## src/rtl/shift_sequencer_if.sv

```systemverilog
// ---------------------------------------------------------------------------
// shift_sequencer_if
//   Command/response bundle between the ALU control FSM (master) and the
//   multi-cycle shift sequencer (slave).
//
//   Command (master -> slave):
//     start       command strobe, accepted only while busy==0
//     operand     value to shift            [WIDTH-1:0]
//     amount      number of 1-bit steps     [AMT_W-1:0]
//     direction   0 = left, 1 = right
//     arithmetic  sign-fill on right shift
//     rotate      rotate mode (present only with SHIFT_ROTATE_EN)
//   Response (slave -> master):
//     busy        command in progress
//     done        one-cycle pulse, result/carry valid
//     result      shifted value             [WIDTH-1:0]
//     carry       last bit shifted out
//
//   Optional feature macro: SHIFT_ROTATE_EN
// ---------------------------------------------------------------------------
interface shift_sequencer_if #(
    parameter int WIDTH = 8,
    parameter int AMT_W = $clog2(WIDTH)
);
    logic             start;
    logic [WIDTH-1:0] operand;
    logic [AMT_W-1:0] amount;
    logic             direction;
    logic             arithmetic;
`ifdef SHIFT_ROTATE_EN
    logic             rotate;
`endif
    logic             busy;
    logic             done;
    logic [WIDTH-1:0] result;
    logic             carry;

    modport master (
        output start, operand, amount, direction, arithmetic,
`ifdef SHIFT_ROTATE_EN
        output rotate,
`endif
        input  busy, done, result, carry
    );

    modport slave (
        input  start, operand, amount, direction, arithmetic,
`ifdef SHIFT_ROTATE_EN
        input  rotate,
`endif
        output busy, done, result, carry
    );
endinterface

```

## src/rtl/shift_sequencer.sv

```systemverilog
// ---------------------------------------------------------------------------
// shift_sequencer
//   Multi-cycle shift controller: accepts one shift command through a
//   start/busy/done handshake and applies one single-bit shift step per
//   clock, so an N-bit shift reuses a 1-bit shift stage over N cycles.
//
//   Ports:
//     clk      rising-edge clock
//     reset_n  asynchronous active-low reset (synchronously released)
//     bus      shift_sequencer_if.slave (start/operand/amount/direction/
//              arithmetic[/rotate] in; busy/done/result/carry out)
//
//   Optional feature macro: SHIFT_ROTATE_EN
//     Defined: rotate input exists; rotate=1 selects rotate mode and the
//     arithmetic flag is ignored. Undefined: shift modes only.
// ---------------------------------------------------------------------------
module shift_sequencer #(
    parameter int WIDTH = 8,
    parameter int AMT_W = $clog2(WIDTH)
) (
    input  logic              clk,
    input  logic              reset_n,
    shift_sequencer_if.slave  bus
);

    typedef enum logic [1:0] {
        IDLE,
        SHIFT,
        DONE
    } state_t;

    state_t           state, state_next;
    logic [WIDTH-1:0] work, work_next;
    logic             carry_q, carry_next;
    logic [AMT_W-1:0] count, count_next;
    logic             dir_q, dir_next;
    logic             arith_q, arith_next;
`ifdef SHIFT_ROTATE_EN
    logic             rot_q, rot_next;
`endif

    logic [WIDTH-1:0] step_res;
    logic             step_car;
    logic             fill_left;
    logic             fill_right;

    // Single-bit shift stage. Rotation is just a different fill bit; the
    // carry is always the bit leaving the word.
    always_comb begin
        fill_left  = 1'b0;
        fill_right = arith_q & work[WIDTH-1];
`ifdef SHIFT_ROTATE_EN
        if (rot_q) begin
            fill_left  = work[WIDTH-1];
            fill_right = work[0];
        end
`endif
        if (dir_q) begin
            step_res = {fill_right, work[WIDTH-1:1]};
            step_car = work[0];
        end else begin
            step_res = {work[WIDTH-2:0], fill_left};
            step_car = work[WIDTH-1];
        end
    end

    always_comb begin
        state_next = state;
        work_next  = work;
        carry_next = carry_q;
        count_next = count;
        dir_next   = dir_q;
        arith_next = arith_q;
`ifdef SHIFT_ROTATE_EN
        rot_next   = rot_q;
`endif
        case (state)
            IDLE, DONE: begin
                // DONE accepts a new command exactly like IDLE, giving
                // back-to-back operation without an idle cycle.
                if (bus.start) begin
                    state_next = SHIFT;
                    work_next  = bus.operand;
                    carry_next = 1'b0;
                    count_next = bus.amount;
                    dir_next   = bus.direction;
                    arith_next = bus.arithmetic;
`ifdef SHIFT_ROTATE_EN
                    rot_next   = bus.rotate;
`endif
                end else begin
                    state_next = IDLE;
                end
            end
            SHIFT: begin
                if (count == '0) begin
                    state_next = DONE;
                end else begin
                    work_next  = step_res;
                    carry_next = step_car;
                    count_next = count - AMT_W'(1);
                end
            end
            default: state_next = IDLE;
        endcase
    end

    always_ff @(posedge clk or negedge reset_n) begin
        if (!reset_n) begin
            state   <= IDLE;
            work    <= '0;
            carry_q <= 1'b0;
            count   <= '0;
            dir_q   <= 1'b0;
            arith_q <= 1'b0;
`ifdef SHIFT_ROTATE_EN
            rot_q   <= 1'b0;
`endif
        end else begin
            state   <= state_next;
            work    <= work_next;
            carry_q <= carry_next;
            count   <= count_next;
            dir_q   <= dir_next;
            arith_q <= arith_next;
`ifdef SHIFT_ROTATE_EN
            rot_q   <= rot_next;
`endif
        end
    end

    assign bus.busy   = (state == SHIFT);
    assign bus.done   = (state == DONE);
    assign bus.result = work;
    assign bus.carry  = carry_q;

endmodule

```

## src/flat_wrapper.sv

```systemverilog
// flat-port wrapper written by rule: the top's interface ports become plain ports
module shift_sequencer_flat 
#(
    parameter int WIDTH = 8,
    parameter int AMT_W = $clog2(WIDTH)
)
  (clk, reset_n, bus_start, bus_operand, bus_amount, bus_direction, bus_arithmetic, bus_busy, bus_done, bus_result, bus_carry);
  shift_sequencer_if #(.WIDTH(WIDTH), .AMT_W(AMT_W)) bus_i ();
  input  logic clk;
  input  logic reset_n;
  input wire logic [$bits(bus_i.start)-1:0] bus_start;
  input wire logic [$bits(bus_i.operand)-1:0] bus_operand;
  input wire logic [$bits(bus_i.amount)-1:0] bus_amount;
  input wire logic [$bits(bus_i.direction)-1:0] bus_direction;
  input wire logic [$bits(bus_i.arithmetic)-1:0] bus_arithmetic;
  output wire logic [$bits(bus_i.busy)-1:0] bus_busy;
  output wire logic [$bits(bus_i.done)-1:0] bus_done;
  output wire logic [$bits(bus_i.result)-1:0] bus_result;
  output wire logic [$bits(bus_i.carry)-1:0] bus_carry;
  assign bus_i.start = bus_start;
  assign bus_i.operand = bus_operand;
  assign bus_i.amount = bus_amount;
  assign bus_i.direction = bus_direction;
  assign bus_i.arithmetic = bus_arithmetic;
  assign bus_busy = bus_i.busy;
  assign bus_done = bus_i.done;
  assign bus_result = bus_i.result;
  assign bus_carry = bus_i.carry;
  shift_sequencer #(.WIDTH(WIDTH), .AMT_W(AMT_W)) u_core (.clk(clk), .reset_n(reset_n), .bus(bus_i));
endmodule
```

## config.mk

```make
export PLATFORM = asap7
export DESIGN_NAME = shift_sequencer_flat
export DESIGN_NICKNAME = d
export VERILOG_FILES = /design/src/rtl/shift_sequencer_if.sv /design/src/rtl/shift_sequencer.sv /design/src/flat_wrapper.sv
export SDC_FILE = /design/constraint.sdc
export NUM_CORES = 1
export LEC_CHECK = 0
export BUFFER_PORTS_ARGS = -buffer_cell BUFx2_ASAP7_75t_R
export CORE_MARGIN = 2
export CORE_UTILIZATION = 40
export CORNER = TC
export CTS_CLUSTER_DIAMETER = 15
export DETAILED_ROUTE_END_ITERATION = 12
export PLACE_DENSITY = 0.72
export SYNTH_ARGS = -nofsm -noshare
export SYNTH_HDL_FRONTEND = slang
export SYNTH_SLANG_ARGS = --single-unit
```

## constraint.sdc

```tcl
# times in ps, capacitances in fF
create_clock -name clk -period 270 [get_ports clk]
set_input_delay 13.5 -clock clk [delete_from_list [all_inputs] [get_ports clk]]
set_output_delay 13.5 -clock clk [all_outputs]
set_load 3 [all_outputs]
```

==> metrics.yaml, run 1 <==
status: "finished, final reports clean"
clk_path_buf_depth: 2
startpoint_type: "register"
r2r-end: "u_core.bus.result[0]"
die_x_um: 9.97
initial_core_util_pct: 42.7
cts_tree: "built"
internal_power_mw: 0.310
dieArea_um2: 99.4
final_nets: 177
dr.first_iter.drc_count: 28
synthTopCellsByCount: "AO21x1, DFFASRHQNx1, INVx1"
grt_pass1_vias: 1074
yosys_warnings: 1
p_switching_mw: 0.233
required_ps: 257
holdCritPathClass: "input port to async pin"
maxCapViolCount: 0
r2r-start: "u_core.count[2]"
crit_arrival_ps: 224
yosys.area.top_type: "DFFASRHQNx1"
finalPower_mw: 0.543
drc: 0
seq_area_frac_synth_pct: 42.5
pwr-share-clk_pct: 8.6
critPathLaunch: "u_core.state[0]"
synth_ff_type: "DFFASRHQNx1"
wirelength_um: 314
synthArstFlopShare_pct: 100
pwr-share-comb_pct: 60.9
vdd_drop_max_v: 0.0149
fillers: 200
period_share_pct: 87.8
synth_cells: 109
cts_buffers: 3
fin_setup_tns_ps: 0
ys_ff_latch: 16
skew_ps: 3.39
mappedNetlistArea_um2: 14.3
slew_headroom_pct: 78.0
setup_viol: 0
cts-htree-levels: 1
worst_r2r_path_depth: 4
wl_per_cell_um: 1.55
num_vias: 1131
critPathCaptureType: "output pin"
grt_start_max_net_pins: 17
portBuffers: 26
dieHeight_um: 9.97
grt_pass1_wl_um: 518
grt_usage_pct: 3.93
viasPerCell: 5.60
syn_avg_cell_area_um2: 0.131
tightestPinTransition_ps: 70.5
synth.area.top_cells: "DFFASRHQNx1, AO21x1, OA21x2"
num_io_pins: 27
area_growth_pct: 32.1
p_leak_nw: 12.3
hpwl_um: 256
synth_top_area_share_pct: 42.5
first_pass_iters: 2
rsz0062_at_grt: "false"
cts_resized: 0
clock.fmax_mhz: 4220
path_class: "register to output pin"
drive_gt1_share_pct: 41.3
insertion_delay_ps: 44
fin_ws_ps: 32.9
antenna_cells: 0
seq_power_share_pct: 30.5
synth_cell_types: 24
cellPowerDensity_nw_per_um2: 28800
hold_viol: 0
clock-root-buffer: "BUFx2"
finalCriticalPeriod_ps: 237
pre_cts_slack_ps: 34.0
endpoint: "bus_busy"
drv_slew: 0
place.gp.congestion: 0.501
ant_nets: 0
overflow: 0
worst-path-max-fanout: 9
clkTransAtPathRegs_ps: 29
r2r_slack_ps: 34
swShare_pct: 43.0
rows: 21
cts.sink_count: 16
placeableCoreArea_um2: 33.4
==> cell usage in the layout (no fill, tap or decap) <==
cell	Yosys	layout
AND2x2	3	3
AND3x1	6	6
AND4x1	1	1
AO21x1	16	16
AO221x1	1	1
AOI21x1	1	1
BUFx2	2	35
BUFx3	1	4
BUFx8	0	1
DFFASRHQNx1	16	16
INVx1	14	14
INVx2	2	2
INVx3	1	1
INVx4	1	1
NAND2x1	8	8
NAND2x2	2	2
NOR2x1	6	6
OA211x2	3	3
OA21x2	13	13
OA31x2	1	1
OAI21x1	3	3
OR3x1	3	3
OR4x1	3	3
TIEHIx1	1	16
==> final cells by class <==
cell class | instances | area [µm²] | area share [%]
multi-input cells | 70 | 6.88 | 36.5
flip-flops and latches | 16 | 6.07 | 32.2
repair buffers | 36 | 2.68 | 14.2
well taps | 42 | 1.22 | 6.50
inverters | 18 | 0.889 | 4.72
tie cells | 16 | 0.700 | 3.72
clock buffers | 4 | 0.394 | 2.09
==> power groups by stage <==
stage                     combinational, mW  sequential (mW)  clock [mW]
after floorplan                       0.284            0.161           0
after global placement                0.329            0.167           0
after detailed placement              0.332            0.168           0
after CTS                             0.335            0.166      0.0474
after global routing                  0.351            0.169      0.0484
final                                 0.331            0.165      0.0467
==> cells by family after synthesis <==
kind of cell           Yosys count  synth area share, %
other                            1                0.307
AO/OA/AOI/OAI                   38                 27.4
buffers and inverters           22                 8.90
flip-flops                      16                 42.5
AND/OR/NAND/NOR                 32                 20.9
==> metal layers <==
| layer | wire, µm | global-route usage (%) | up-vias |
|---|---|---|---|
| M7 | 0 | 0 | - |
| M6 | 0 | 0 | 0 |
| M5 | 5 | 0.787 | 0 |
| M4 | 34 | 2.00 | 10 |
| M3 | 141 | 7.32 | 64 |
| M2 | 132 | 9.06 | 607 |
| M1 | - | - | 450 |
==> worst min-delay path by stage <==
| stage | to | slack [ps] |
|---|---|---|
| 5_1_grt | u_core.bus.result[2] | 3 |
| 6_report | u_core.count[0] | 1 |
| 3_5_place_dp | u_core.bus.result[3] | 24 |
| 4_1_cts | u_core.bus.result[3] | 1 |
| 3_3_place_gp | u_core.bus.result[3] | 24 |
| 2_1_floorplan | u_core.arith_q | -8 |
==> per-stage QoR <==
stage / cells / instance area [µm²] / utilization [%] / hold slack [ps]
floorplan: 124 / 14.9 / - / -7.66
global placement: 192 / 18.0 / 54.0 / 24.2
detailed placement: 192 / 18.0 / 54.0 / 24.2
CTS: 202 / 18.8 / 56.4 / 1.25
global route: 202 / 18.8 / 56.4 / 2.62
finish: 202 / 18.8 / 56.4 / 1.44
==> worst max-delay path: stages, from the launching register on <==
cell and delay, ps:
DFFASRHQNx1 85, INVx3 19, NAND2x2 26, INVx4 18, BUFx2 28
==> registers in the layout (all words and copies together), names as in the netlist <==
name	flops
u_core.bus.result	8
u_core.count	3
u_core.state	2
u_core.arith_q	1
u_core.bus.carry	1
u_core.dir_q	1
==> what timing repair did <==
| item | 4_1_cts | 5_1_grt |
|---|---|---|
| hold buffers | 6 | 0 |
| setup buffers | 0 | 0 |
| endpoints found under the hold margin | 20 | 0 |
(Power assumes the default switching activity.)
==> run 2: changes to the inputs <==
--- a/config.mk
+++ b/config.mk
@@ -6,11 +6,13 @@
 export NUM_CORES = 1
 export LEC_CHECK = 0
 export BUFFER_PORTS_ARGS = -buffer_cell BUFx2_ASAP7_75t_R
+export CORE_ASPECT_RATIO = 2
 export CORE_MARGIN = 2
 export CORE_UTILIZATION = 40
 export CORNER = TC
 export CTS_CLUSTER_DIAMETER = 15
 export DETAILED_ROUTE_END_ITERATION = 12
+export GPL_ROUTABILITY_DRIVEN = 0
 export PLACE_DENSITY = 0.72
 export SYNTH_ARGS = -nofsm -noshare
 export SYNTH_HDL_FRONTEND = slang
==> metrics.yaml, run 2 (same netlist as run 1, synthesis figures left out) <==
grt_pass1_wl_um: 554  # +6.9%
final_common_cell: "BUFx2"
maxCapViolCount: 0  # unchanged
startpoint_type: "register"
path_class: "register to output pin"
rsz0062_at_grt: "false"
critPathCaptureType: "output pin"
hpwl_um: 287  # +12%
worst-path-max-fanout: 9  # unchanged
status: "finished, final reports clean"
drc: 0  # unchanged
fin_cells: 224  # +11%
pre_cts_slack_ps: 32.8  # -1.23 ps
antenna_cells: 0  # unchanged
final_nets: 181  # +2.3%
crit_arrival_ps: 228  # +5 ps
fin_setup_tns_ps: 0  # unchanged
utilization_pct: 58.4  # +2.0 points
grt_pass1_vias: 1152  # +7.3%
overflow: 0  # unchanged
final_cell_mix: "BUFx2, AO21x1, DFFASRHQNx1, TIEHIx1, INVx1"
insertion_delay_ps: 45  # about the same
hold_viol: 0  # unchanged
portBuffers: 26  # unchanged
clock-root-buffer: "BUFx2"
cts.sink_count: 16  # unchanged
final_area_um2: 19.7  # +4.5%
finalCriticalPeriod_ps: 242  # +4.51 ps
slew_headroom_pct: 76.6  # -1.4 points
largest_reg_flops: 8  # unchanged
grt_start_max_net_pins: 17  # unchanged
rows: 30  # +43%
dieHeight_um: 12.4  # +25%
initial_core_util_pct: 42.3  # -0.39 points
cts_buffers: 3  # unchanged
clkTransAtPathRegs_ps: 28  # about the same
placeableCoreArea_um2: 33.7  # +0.92%
cts_setup_buffers: 0  # unchanged
wl_per_cell_um: 1.54  # -0.92%
drv_slew: 0  # unchanged
tightestPinTransition_ps: 75.0  # +4.57 ps
num_io_pins: 27  # unchanged
vdd_drop_max_v: 0.00717  # -52%
period_share_pct: 89.5  # +1.7 points
setup_viol: 0  # unchanged
first_pass_iters: 4  # +2
grt_usage_pct: 4.27  # +0.35 points
num_vias: 1171  # +3.5%
cts_tree: "built"
cts_resized: 0  # unchanged
finalPower_mw: 0.556  # +2.3%
wirelength_um: 345  # +9.9%
drive_gt1_share_pct: 42.7  # +1.4 points
die_x_um: 8.22  # -18%
holdCritPathClass: "input port to register"
skew_ps: 3.47  # +0.0862 ps
area_growth_pct: 38.0
fin_ws_ps: 28.4  # -4.51 ps
ant_nets: 0  # unchanged
place_area_um2: 18.7  # +3.9%
place_inst: 212  # +10%
clk_path_buf_depth: 2  # unchanged
cts-htree-levels: 1  # unchanged
dieArea_um2: 102  # +2.9%
clock.fmax_mhz: 4140  # -1.9%
cellPowerDensity_nw_per_um2: 28200  # -2.1%
required_ps: 257  # about the same
viasPerCell: 5.23  # -6.6%
hold_ws_ps: 3.24  # +1.80 ps
p_leak_nw: 12.7  # +2.8%
dr.first_iter.drc_count: 5  # -82%
-- run 2: cell count changes in the layout (fill, tap and decap cells not counted) --
cell   before  now
BUFx2      35   37
BUFx3       4    6
-- run 2: final cells by class --
| cell class | count | area, µm² |
|---|---|---|
| sequential | 16 | 6.07 |
| tie | 16 | 0.700 |
| fill | 207 | 14.0 |
| clock buffer | 4 | 0.394 |
| multi-input combinational | 70 | 6.88 |
| tap | 60 | 1.75 |
| timing repair buffer | 40 | 3.00 |
| inverter | 18 | 0.889 |
-- run 2: worst max-delay path: stages (launching register included) --
cell and delay, ps:
DFFASRHQNx1 88, INVx3 21, NAND2x2 27, INVx4 18, BUFx2 28
-- run 2: final timing paths --
kind	startpoint	cells past startpoint	end	slack [ps]
setup / recovery	u_core.state[0]	4	bus_busy	28
hold / removal	bus_amount[1]	4	u_core.count[1]	3
setup reg to reg	u_core.state[0]	4	u_core.bus.result[0]	34
hold reg to reg	u_core.bus.carry	1	u_core.bus.carry	55
max in group asynchronous	reset_n	4	u_core.bus.result[1]	229
min in group asynchronous	reset_n	4	u_core.bus.result[4]	16
-- run 2: where the power goes --
| part | switching [mW] | internal (mW) | leakage, nW |
|---|---|---|---|
| clock | 0.0226 | 0.0238 | 0.443 |
| sequential | 0.0430 | 0.124 | 2.82 |
| combinational | 0.174 | 0.168 | 9.43 |
-- run 2: repair_timing --
action,in CTS,in global routing
setup endpoints to repair,0,0
hold endpoints to repair,20,5
hold buffers,6,2
-- run 2: routing by layer --
| metal | up-vias | GRT usage, % | routed length [µm] |
|---|---|---|---|
| M1 | 458 | - | - |
| M2 | 634 | 7.40 | 113 |
| M3 | 60 | 9.87 | 192 |
| M4 | 19 | 1.12 | 19 |
| M5 | 0 | 2.16 | 20 |
| M6 | 0 | 0 | 0 |
| M7 | - | 0 | 0 |
==> run 3: changes to the inputs <==
--- a/config.mk
+++ b/config.mk
@@ -8,12 +8,12 @@
 export BUFFER_PORTS_ARGS = -buffer_cell BUFx2_ASAP7_75t_R
 export CORE_ASPECT_RATIO = 2
 export CORE_MARGIN = 2
-export CORE_UTILIZATION = 40
+export CORE_UTILIZATION = 41
 export CORNER = TC
 export CTS_CLUSTER_DIAMETER = 15
 export DETAILED_ROUTE_END_ITERATION = 12
-export GPL_ROUTABILITY_DRIVEN = 0
-export PLACE_DENSITY = 0.72
+export GPL_ROUTABILITY_DRIVEN = 1
+export PLACE_DENSITY = 0.73
 export SYNTH_ARGS = -nofsm -noshare
 export SYNTH_HDL_FRONTEND = slang
 export SYNTH_SLANG_ARGS = --single-unit
==> constraint.sdc (replaced) <==
# times in ps, capacitances in fF
create_clock -name clk -period 270 [get_ports clk]
set_input_delay 54 -clock clk [delete_from_list [all_inputs] [get_ports clk]]
set_output_delay 54 -clock clk [all_outputs]
set_load 3 [all_outputs]
==> metrics.yaml, run 3 (same netlist as run 1, synthesis figures left out) <==
status: "finished, final reports clean"
initial_core_util_pct: 42.9  # +0.56 points
area_growth_pct: 37.4
viasPerCell: 5.32  # +1.7%
tightestPinTransition_ps: 71.3  # -3.72 ps
cts.sink_count: 16  # unchanged
m3WireLength_um: 200  # +4.2%
period_share_pct: 98.8  # +9.3 points
cpPeakStageDelay_ps: 84  # -4 ps
setup_viol: 0  # unchanged
final_common_cell: "BUFx2"
overflow: 0  # unchanged
clock-root-buffer: "BUFx2"
drv_slew: 0  # unchanged
num_io_pins: 27  # unchanged
clkTransAtPathRegs_ps: 28  # about the same
path_cells: "NAND2x2 -> INVx4 -> BUFx2"
final_cell_mix: "BUFx2, AO21x1, DFFASRHQNx1, TIEHIx1, INVx1"
final_nets: 180  # -0.55%
critPathCaptureType: "output pin"
drc: 0  # unchanged
grt_usage_pct: 4.22  # -0.052 points
dieHeight_um: 12.3  # -0.82%
worst-path-max-fanout: 9  # unchanged
multi_input_area_um2: 6.88  # unchanged
hpwl_um: 281  # -2.2%
hold_viol: 0  # unchanged
required_ps: 216  # -41 ps
drt-m2-wl_um: 109  # -3.5%
die_x_um: 8.17  # -0.62%
slew_headroom_pct: 77.7  # +1.2 points
crit_arrival_ps: 213  # -15 ps
portBuffers: 26  # unchanged
rows: 30  # unchanged
num_vias: 1180  # +0.77%
grt_pass1_vias: 1185  # +2.9%
path_class: "register to output pin"
dr.first_iter.drc_count: 19  # +14
postCtsHoldBufs: 0  # -6
grt_pass1_wl_um: 544  # -1.8%
wl_per_cell_um: 1.59  # +3.2%
finalPower_mw: 0.560  # +0.81%
maxCapViolCount: 0  # unchanged
r2r_slack_ps: 6  # -27 ps
holdCritPathClass: "input port to async pin"
skew_ps: 3.60  # +0.130 ps
p_leak_nw: 13.2  # +3.7%
clk_path_buf_depth: 2  # unchanged
startpoint_type: "register"
ant_nets: 0  # unchanged
drive_gt1_share_pct: 42.0  # -0.71 points
cts_buffers: 3  # unchanged
hold_ws_ps: 11.2  # +7.99 ps
vdd_drop_max_v: 0.00747  # +4.1%
clock.fmax_mhz: 3750  # -9.4%
largest_reg_flops: 8  # unchanged
cts-htree-levels: 1  # unchanged
wirelength_um: 353  # +2.3%
fillers: 200  # -3.4%
antenna_cells: 0  # unchanged
grt_start_max_net_pins: 17  # unchanged
finalCriticalPeriod_ps: 267  # +25.0 ps
cellPowerDensity_nw_per_um2: 28600  # +1.3%
placeableCoreArea_um2: 33.2  # -1.3%
insertion_delay_ps: 44  # about the same
seq_area_um2: 6.07  # unchanged
cts_tree: "built"
dr_wl_m4_um: 22  # +16%
dieArea_um2: 101  # -1.4%
place.gp.congestion: 0.516
crit_slowest_cell: "DFFASRHQNx1"
first_pass_iters: 2  # -2
run 3: cell types whose count changed in the layout (fill, tap and decap cells not counted), sizes merged:
| cell | before | now |
|---|---|---|
| BUF | 44 | 42 |
run 3: routing by layer:
layer	vias up	share of wire (%)	GRT usage, %
M2	647	31	6.73
M5	0	5.9	1.98
M1	455	-	-
M6	0	0	0
M7	-	0	0
M3	58	57	10.2
M4	20	6.2	1.33
run 3: worst paths after layout:
| kind | from | end | cells past startpoint |
|---|---|---|---|
| min in group clk | bus_amount[1] | u_core.count[1] | 3 |
| hold reg to reg | u_core.bus.carry | u_core.bus.carry | 1 |
| max in group asynchronous | reset_n | u_core.arith_q | 1 |
| setup / recovery | u_core.state[1] | bus_busy | 3 |
| setup reg to reg | u_core.state[1] | u_core.bus.result[7] | 6 |
| hold / removal | reset_n | u_core.state[1] | 1 |
run 3: layout make-up:
cell class | count | area share [%]
clock buffers | 3 | 1.12
inverters | 18 | 4.54
multi-input cells | 70 | 35.1
flip-flops and latches | 16 | 31.0
well taps | 60 | 8.93
tie cells | 16 | 3.57
repair buffers | 39 | 15.8
run 3: worst max-delay path: cells and delay by family, from the launching register on:
family	cells	cell delay (ps)
DFF	1	84
buffers and inverters	2	47
and+or+nand+nor	1	35
run 3: timing repair:
item,4_1_cts,5_1_grt
setup buffers,3,5
gates resized for setup,2,0
pin swaps,0,1
endpoints found under the setup margin,2,2
run 3: power breakdown:
group          switching (mW)  internal (mW)
sequential             0.0431          0.124
combinational           0.179          0.181
clock                  0.0214         0.0116
run 3: stage by stage:
| step | cell area [µm²] | utilization, % | setup slack (ps) | std cells | setup TNS [ps] |
|---|---|---|---|---|---|
| finish | 19.6 | 58.9 | 3.32 | 222 | 0 |
| global route | 19.6 | 58.9 | -0.849 | 222 | -1.24 |
| CTS | 19.2 | 57.6 | 2.74 | 217 | 0 |
| detailed placement | 18.6 | 56.0 | 30.5 | 211 | 0 |
| global placement | 18.6 | 56.0 | 35.9 | 211 | 0 |
| floorplan | 14.9 | - | 42.0 | 124 | 0 |
